`src/rtl/genius_pkg.sv`:
```
// Shared definitions for the Genius (Simon) game sequencer: state codes,
// LFSR feedback taps, seed padding and small helpers.
package genius_pkg;

    // State codes are exported on state_o, so the numeric values are fixed.
    typedef enum logic [3:0] {
        ST_IDLE     = 4'd0,
        ST_LOAD     = 4'd1,
        ST_SHOW_ON  = 4'd2,
        ST_SHOW_OFF = 4'd3,
        ST_WAIT_IN  = 4'd4,
        ST_CHECK    = 4'd5,
        ST_WIN      = 4'd6,
        ST_LOSE     = 4'd7
    } state_t;

    // Low nibble of the LFSR seed; guarantees a non-zero start value.
    localparam logic [3:0] SEED_PAD  = 4'b1010;

    // Feedback taps l[7], l[5], l[4], l[3].
    localparam logic [7:0] LFSR_TAPS = 8'b1011_1000;

    localparam int TIMER_W = 28;

    function automatic logic [3:0] onehot4(input logic [1:0] idx);
        logic [3:0] v;
        v = 4'b0001 << idx;
        return v;
    endfunction

    function automatic logic lfsr_fb(input logic [7:0] l);
        return ^(l & LFSR_TAPS);
    endfunction

endpackage

```
`src/rtl/genius_lfsr.sv`:
```
// 8-bit Fibonacci LFSR producing one two-bit colour per step. The sequence
// is regenerated from the seed for every playback and every input check.
module genius_lfsr
    import genius_pkg::*;
(
    input  logic       clock,
    input  logic       reset,
    input  logic       load,
    input  logic       step,
    input  logic [7:0] seed,
    output logic [1:0] value
);

    logic [7:0] l;

    // Load has priority over step so a reload in the same cycle wins.
    always_ff @(posedge clock) begin
        if (reset) begin
            l <= {4'b0000, SEED_PAD};
        end else if (load) begin
            l <= seed;
        end else if (step) begin
            l <= {l[6:0], lfsr_fb(l)};
        end
    end

    assign value = l[1:0];

endmodule

```
`src/rtl/genius_sequencer.sv`:
```
// Game-flow controller: plays a growing pseudo-random colour sequence on
// four LEDs, then checks the player's key presses against the same sequence.
module genius_sequencer
    import genius_pkg::*;
#(
    parameter int TICKS_SHOW    = 25_000_000,
    parameter int TICKS_GAP     = 12_500_000,
    parameter int TICKS_TIMEOUT = 250_000_000,
    parameter int MAX_ROUNDS    = 16
) (
    input  logic       clock,
    input  logic       reset,
    input  logic       enter_i,
    input  logic [3:0] btn_i,
    input  logic [1:0] level_i,
    input  logic [3:0] seed_i,
    output logic [3:0] led_o,
    output logic [4:0] round_o,
    output logic [4:0] score_o,
    output logic [3:0] state_o,
    output logic       win_o,
    output logic       lose_o
);

    localparam logic [TIMER_W-1:0] SHOW_BASE    = 28'(TICKS_SHOW);
    localparam logic [TIMER_W-1:0] GAP_LAST     = 28'(TICKS_GAP - 1);
    localparam logic [TIMER_W-1:0] TIMEOUT_LAST = 28'(TICKS_TIMEOUT - 1);
    localparam logic [4:0]         ROUND_MAX    = 5'(MAX_ROUNDS);

    state_t               state;
    logic                 enter_q;
    logic [3:0]           btn_q;
    logic [3:0]           seed_q;
    logic [1:0]           level_q;
    logic [TIMER_W-1:0]   timer;
    logic [4:0]           step;

    logic [1:0]           colour;
    logic [TIMER_W-1:0]   show_last;
    logic [4:0]           step_next;
    logic                 start;
    logic                 press_evt;
    logic                 press_single;
    logic [1:0]           press_key;
    logic                 press_ok;
    logic                 show_done;
    logic                 gap_done;
    logic                 timed_out;
    logic                 lfsr_load;
    logic                 lfsr_step;
    logic [7:0]           lfsr_seed;

    genius_lfsr u_lfsr (
        .clock (clock),
        .reset (reset),
        .load  (lfsr_load),
        .step  (lfsr_step),
        .seed  (lfsr_seed),
        .value (colour)
    );

    // Event detection and LFSR control derived from the current state.
    always_comb begin
        start        = enter_i && !enter_q &&
                       (state == ST_IDLE || state == ST_WIN || state == ST_LOSE);
        press_evt    = (btn_i != 4'hF) && (btn_q == 4'hF);
        press_single = 1'b0;
        press_key    = 2'd0;
        case (btn_i)
            4'b1110: begin press_single = 1'b1; press_key = 2'd0; end
            4'b1101: begin press_single = 1'b1; press_key = 2'd1; end
            4'b1011: begin press_single = 1'b1; press_key = 2'd2; end
            4'b0111: begin press_single = 1'b1; press_key = 2'd3; end
            default: ;
        endcase
        press_ok  = press_single && (press_key == colour);
        step_next = step + 5'd1;
        show_last = (SHOW_BASE >> level_q) - 28'd1;
        show_done = (timer == show_last);
        gap_done  = (timer == GAP_LAST);
        timed_out = (timer == TIMEOUT_LAST);

        lfsr_load = start ||
                    (state == ST_SHOW_OFF && gap_done && !(step < round_o)) ||
                    (state == ST_CHECK && !(step_next < round_o) && round_o != ROUND_MAX);
        lfsr_step = (state == ST_SHOW_ON && show_done) || (state == ST_CHECK);
        lfsr_seed = start ? {seed_i, SEED_PAD} : {seed_q, SEED_PAD};
    end

    // Game FSM with its shared timer, step counter and registered outputs.
    always_ff @(posedge clock) begin
        if (reset) begin
            state   <= ST_IDLE;
            enter_q <= enter_i;
            btn_q   <= btn_i;
            seed_q  <= 4'd0;
            level_q <= 2'd0;
            timer   <= '0;
            step    <= 5'd0;
            led_o   <= 4'd0;
            round_o <= 5'd0;
            score_o <= 5'd0;
            win_o   <= 1'b0;
            lose_o  <= 1'b0;
        end else begin
            enter_q <= enter_i;
            btn_q   <= btn_i;
            timer   <= '0;
            case (state)
                ST_IDLE, ST_WIN, ST_LOSE: begin
                    led_o <= (state == ST_WIN) ? 4'hF : 4'h0;
                    if (start) begin
                        seed_q  <= seed_i;
                        level_q <= level_i;
                        win_o   <= 1'b0;
                        lose_o  <= 1'b0;
                        led_o   <= 4'h0;
                        state   <= ST_LOAD;
                    end
                end
                ST_LOAD: begin
                    round_o <= 5'd1;
                    score_o <= 5'd0;
                    step    <= 5'd0;
                    led_o   <= onehot4(colour);
                    state   <= ST_SHOW_ON;
                end
                ST_SHOW_ON: begin
                    timer <= timer + 28'd1;
                    if (show_done) begin
                        timer <= '0;
                        led_o <= 4'h0;
                        step  <= step_next;
                        state <= ST_SHOW_OFF;
                    end
                end
                ST_SHOW_OFF: begin
                    timer <= timer + 28'd1;
                    if (gap_done) begin
                        timer <= '0;
                        if (step < round_o) begin
                            led_o <= onehot4(colour);
                            state <= ST_SHOW_ON;
                        end else begin
                            step  <= 5'd0;
                            led_o <= ~btn_i;
                            state <= ST_WAIT_IN;
                        end
                    end
                end
                ST_WAIT_IN: begin
                    timer <= timer + 28'd1;
                    led_o <= ~btn_i;
                    // A press in the same cycle as the timeout takes precedence.
                    if (press_evt) begin
                        timer <= '0;
                        if (press_ok) begin
                            state <= ST_CHECK;
                        end else begin
                            led_o  <= 4'h0;
                            lose_o <= 1'b1;
                            state  <= ST_LOSE;
                        end
                    end else if (timed_out) begin
                        timer  <= '0;
                        led_o  <= 4'h0;
                        lose_o <= 1'b1;
                        state  <= ST_LOSE;
                    end
                end
                ST_CHECK: begin
                    step  <= step_next;
                    led_o <= ~btn_i;
                    if (step_next < round_o) begin
                        state <= ST_WAIT_IN;
                    end else begin
                        score_o <= score_o + 5'd1;
                        if (round_o == ROUND_MAX) begin
                            led_o <= 4'hF;
                            win_o <= 1'b1;
                            state <= ST_WIN;
                        end else begin
                            round_o <= round_o + 5'd1;
                            step    <= 5'd0;
                            led_o   <= 4'h0;
                            state   <= ST_SHOW_OFF;
                        end
                    end
                end
                default: state <= ST_IDLE;
            endcase
        end
    end

    assign state_o = state;

endmodule

```
`config.mk`:
```
export PLATFORM = ihp-sg13g2
export DESIGN_NAME = genius_sequencer
export DESIGN_NICKNAME = d
export VERILOG_FILES = /design/src/rtl/genius_pkg.sv /design/src/rtl/genius_lfsr.sv /design/src/rtl/genius_sequencer.sv
export SDC_FILE = /design/constraint.sdc
export NUM_CORES = 1
export LEC_CHECK = 0
export BUFFER_PORTS_ARGS = -buffer_cell sg13g2_buf_4
export CORE_MARGIN = 20
export CORE_UTILIZATION = 49
export DETAILED_ROUTE_END_ITERATION = 12
export PLACE_DENSITY = 0.75
export SYNTH_ARGS = -nofsm -noshare
export SYNTH_HDL_FRONTEND = slang
export SYNTH_SLANG_ARGS = --single-unit
```
`constraint.sdc`:
```
create_clock -name clock -period 4 [get_ports clock]
set_clock_uncertainty 0.15 [all_clocks]
set_input_delay 0.8 -clock clock [delete_from_list [all_inputs] [get_ports clock]]
set_output_delay 0.8 -clock clock [all_outputs]
set_load 0.02 [all_outputs]
```
==> results of run 1 <==
worst max-delay path, cell delays in order, from the launching register on:
cell      delay, ns
dfrbpq_1       0.25
buf_1          0.18
nand3_1        0.21
nor3_2         0.10
o21ai_1        0.08
a221oi_1       0.28
o21ai_1        0.14
a21o_1         0.19
nor2_1         0.11
or3_2          0.16
buf_1          0.17
o21ai_1        0.09
layer usage:
layer | GRT usage | wire, um
Metal3 | 0.116 | 6490
Metal5 | 0 | 24
Metal2 | 0.191 | 7820
Metal4 | 0.000485 | 667
area by class of cell:
| type | count | area, um2 | area share |
|---|---|---|---|
| repair buffers | 48 | 573 | 0.0628 |
| inverters | 38 | 212 | 0.0232 |
| flip-flops and latches | 71 | 3480 | 0.381 |
| tie cells | 72 | 523 | 0.0572 |
| multi-input cells | 390 | 3900 | 0.428 |
| clock inverters | 9 | 49.0 | 0.00536 |
| clock buffers | 17 | 392 | 0.0429 |
sequential cells by signal (all words and copies together) (netlist names):
name,flops
seed_q,4
win_o,1
lose_o,1
state_o,3
score_o,5
step,5
u_lfsr.l,8
level_q,2
round_o,5
timer,28
enter_q,1
btn_q,4
led_o,4
metrics by stage:
stage | cells | hold WS (ns)
after floorplan | 610 | 0.112
after global placement | 619 | 0.125
after detailed placement | 619 | 0.135
after CTS | 645 | 0.145
after global routing | 645 | 0.170
final | 645 | 0.142
report_power, final:
group	total, uW	internal, uW	switching (uW)
clock network	514	308	206
logic	368	132	236
registers	1070	1030	34.5
total	1950	1470	476
cell usage in the layout, fill, tap and decap left out, drive strengths merged, types with 22 or more instances in the layout:
master,count
dfrbpq,71
buf,65
nand3,23
nand2,52
tiehi,71
inv,47
nor2,62
a21oi,38
xnor2,25
o21ai,35
nor3,22
path summary, 6_finish.rpt:
check | from | to | cells past startpoint | slack (ns)
setup reg to reg | step[1] | u_lfsr.l[0] | 11 | 1.77
hold reg to reg | u_lfsr.l[2] | u_lfsr.l[2] | 2 | 0.14
setup / recovery | step[1] | u_lfsr.l[0] | 11 | 1.77
hold / removal | u_lfsr.l[2] | u_lfsr.l[2] | 2 | 0.14
cells by family (layout without fill, tap and decap cells):
group	Yosys count	after routing	share of synthesized area
mux	4	4	0.00903
buf+inv	77	112	0.0793
xor+xnor	36	36	0.0650
simple gates	240	240	0.271
flops	71	71	0.433
other cells	2	72	0.00181
compound gates	110	110	0.140
==> results.yml, run 1 <==
run_status:
  outcome: "complete, but fails checks"
  violations: "max-fanout violations"
floorplan:
  start_util: 0.504
  rows: 33
  die_area_um2: 28200
  die_w_um: 168
  die_y_um: 168
  taps: 0
  core-area_um2: 15900
  io_pins: 33
clocking:
  cts-resized-gates: 0
  cts_hold_buf: 0
  cts-htree-levels: 4
  cts-buffers-inserted: 17
  root_buffer: "buf_4"
  clock-sinks: 71
  cts_setup_buffers: 0
  cts.path.max_buffers: 2
  path_clk_slew_ns: 0.03
  cts_tree: "done"
  insertion_delay_ns: 0.33
placed_design:
  place_area_um2: 8690
  place_ws_ns: 1.83
  portBuffers: 31
  globalplace.congestion: 0.507
  place_hpwl_um: 11800
routing:
  via_per_inst: 6.16
  vias: 3970
  final_antenna_net_count: 0
  wl_per_cell_um: 23.3
  drc_errors: 0
  drt_iter0_drc: 263
  routed_wirelength_um: 15000
  dr.pass1.iters: 4
global_routing:
  grt-ovfl-total: 0
  antenna_found_initial: 0
  grt_max_degree: 17
  grt_pass1_wl_um: 24300
  grt_pass1_vias: 3879
  grt_use_total: 0.0745
timing:
  slew_viol_final: 0
  setup_viol: 0
  setup_ws_ns: 1.77
  drv_fanout: 1
  fin_crit_ns: 2.23
  hold_viol: 0
  finalSetupTns_ns: 0
  rsz0062_at_grt: "false"
  tightest_slew_ns: 0.496
  max_slew_margin: 0.802
  timing.final.crit_share: 0.558
  timing.fmax_mhz: 448
final_layout:
  area_delta_synth_final_pct: 13.7
  drive_above_1_share: 0.109
  fillers: 897
  final_area_um2: 9130
  diodes: 0
  final_util: 0.573
  nets: 651
synth:
  synth_top_cells_by_area: "dfrbpq_1, nor2_1, xnor2_1"
  synth_area_leader_cell: "dfrbpq_1"
  synth_most_common_cell: "dfrbpq_1"
  yosys-top-cells-count: "dfrbpq_1, nor2_1, nand2_1, a21oi_1"
  synth_cell_types: 40
  syn_inst: 540
  yosysTopAreaCellShare: 0.433
  ys_dominant_reg_cell: "dfrbpq_1"
  yosysWarnings: 1
  yosysSeqAreaShare: 0.433
  synth.cell_area_um2: 8030
  avgSynthCellArea_um2: 14.9
  synth_seq_cells: 71
setup_path:
  critical_path_class: "register to register"
  crit_arrival_ns: 2.29
  startpoint_type: "register"
  cp_max_fo: 8
  required_ns: 4.06
  worstSetupEndpointType: "register"
power_and_ir_drop:
  p_per_area_nw_per_um2: 213
  p_leak_uw: 0.459
  total_power_uw: 1950
  vdd_ir_drop_max_uv: 4910
min_path:
  holdCritPathClass: "register to register"
run:
  maxCapViolations: 0
No activity file was read; power rests on OpenSTA's default activity.
==> inputs of run 2 (changes only) <==
==> constraint.sdc (replaced) <==
create_clock -name clock -period 2.3 [get_ports clock]
set_clock_uncertainty 0.15 [all_clocks]
set_input_delay 0.46 -clock clock [delete_from_list [all_inputs] [get_ports clock]]
set_output_delay 0.46 -clock clock [all_outputs]
set_load 0.02 [all_outputs]
==> results.yml, run 2 (synthesized netlist as in run 1, its figures left out) <==
clocking:
  cts-buffers-inserted: 17
  path_clk_slew_ns: 0.04
  cts.path.max_buffers: 2
  cts_setup_buffers: 0
  root_buffer: "buf_4"
  cts-htree-levels: 4
  insertion_delay_ns: 0.33
  cts_tree: "done"
  clock-sinks: 71
  cts-resized-gates: 0
  cts_hold_buf: 0
setup_path:
  required_ns: 2.36
  r2r_start: "step[2]"
  cp_max_fo: 8
  worstSetupEndpointType: "register"
  reg2reg_depth: 11
  critPathCapture: "u_lfsr.l[0]"
  startpoint_type: "register"
  crit_arrival_ns: 2.14
  reg2reg_slack_ns: 0.23
  r2r_end: "u_lfsr.l[0]"
  critical_path_class: "register to register"
  crit_path_start: "step[2]"
run_status:
  outcome: "complete, but fails checks"
  violations: "max-fanout violations"
timing:
  tightest_slew_ns: 0.366
  timing.final.crit_share: 0.902
  whs_ns: 0.0681
  fin_crit_ns: 2.07
  rsz0062_at_grt: "false"
  setup_viol: 0
  drv_fanout: 1
  finalSetupTns_ns: 0
  max_slew_margin: 0.854
  slew_viol_final: 0
  hold_viol: 0
  timing.fmax_mhz: 482
floorplan:
  taps: 0
  die_w_um: 168
  rows: 33
  die_area_um2: 28200
  core-area_um2: 15900
  die_y_um: 168
  io_pins: 33
  start_util: 0.504
global_routing:
  grtUsagemetal2: 0.192
  grtUsagemetal4: 0.000647
  antenna_found_initial: 0
  grt_pass1_wl_um: 24300
  grt_use_total: 0.0747
  grt-ovfl-total: 0
  grt_pass1_vias: 3877
  busiest_layer: "Metal2"
  grt_max_degree: 17
  metal3_usage: 0.115
power_and_ir_drop:
  clock_power_share: 0.264
  vdd_ir_drop_max_uv: 5360
  total_power_uw: 3390
  sw_frac_of_total: 0.245
  p_seq_frac: 0.547
  p_int_uw: 2560
  p_leak_uw: 0.458
  p_per_area_nw_per_um2: 371
  switchingPower_uw: 831
  p_comb_frac: 0.189
final_layout:
  instances_no_fill: 647
  regMostFlops: "timer"
  diodes: 0
  most-common-layout-cells: "dfrbpq_1, tiehi, nor2_1"
  top_regs: "timer (28), u_lfsr.l (8)"
  largest_reg_flops: 28
  fillers: 889
  final_area_um2: 9150
  nets: 653
  area_delta_synth_final_pct: 13.8
  drive_above_1_share: 0.108
placed_design:
  place_hpwl_um: 11600
  place_area_um2: 8710
  portBuffers: 31
  globalplace.congestion: 0.505
  placed_cells: 621
routing:
  vias: 3929
  dr.pass1.iters: 4
  via_per_inst: 6.07
  wl_per_cell_um: 23.0
  final_antenna_net_count: 0
  routed_wirelength_um: 14900
  drc_errors: 0
  drt_iter0_drc: 285
min_path:
  holdCritPathClass: "primary input to register"
run:
  maxCapViolations: 0
run 2: metrics by stage:
stage / worst slack (ns) / utilization
5_1_grt: 0.0811 / 0.574
6_report: 0.226 / 0.574
4_1_cts: 0.247 / 0.574
3_3_place_gp: 0.357 / 0.547
2_1_floorplan: 0.544 / -
3_5_place_dp: 0.271 / 0.547
run 2: worst min path at each step:
stage | slack [ns] | cells after the start | endpoint | startpoint
floorplan | 0.11 | 2 | u_lfsr.l[2] | u_lfsr.l[2]
global placement | 0.12 | 2 | u_lfsr.l[2] | u_lfsr.l[2]
detailed placement | 0.14 | 2 | u_lfsr.l[2] | u_lfsr.l[2]
CTS | 0.05 | 1 | btn_q[0] | btn_i[0]
global route | 0.02 | 1 | btn_q[0] | btn_i[0]
finish | 0.07 | 1 | btn_q[0] | btn_i[0]
run 2: layout make-up:
class,count,area [um2],area share
Clock buffer,17,392,0.0428
Clock inverter,9,49.0,0.00536
Inverter,38,212,0.0232
Multi-Input combinational cell,390,3900,0.427
Sequential cell,71,3480,0.380
Tie cell,72,523,0.0571
Timing Repair Buffer,50,588,0.0643
run 2: routing by layer:
| metal | routed length, um | vias to the layer above |
|---|---|---|
| Metal1 | - | 2032 |
| Metal2 | 7750 | 1756 |
| Metal3 | 6450 | 141 |
| Metal4 | 665 | 0 |
| Metal5 | 0 | - |
run 2: critical path, stage by stage, from the launching register on:
cell and delay [ns]:
dfrbpq_1 0.26, buf_1 0.14, nand3_1 0.18, nor3_2 0.10
o21ai_1 0.07, a221oi_1 0.23, o21ai_1 0.15, a21o_1 0.19
nor2_1 0.10, or3_2 0.15, buf_1 0.15, o21ai_1 0.09
run 2: power groups by stage:
stage                     Combinational, uW  Clock, uW  Sequential (uW)
after floorplan                         457          0             1870
after global placement                  615          0             1870
after detailed placement                631          0             1870
after CTS                               635        921             1850
after global routing                    712        971             1860
final                                   641        897             1850
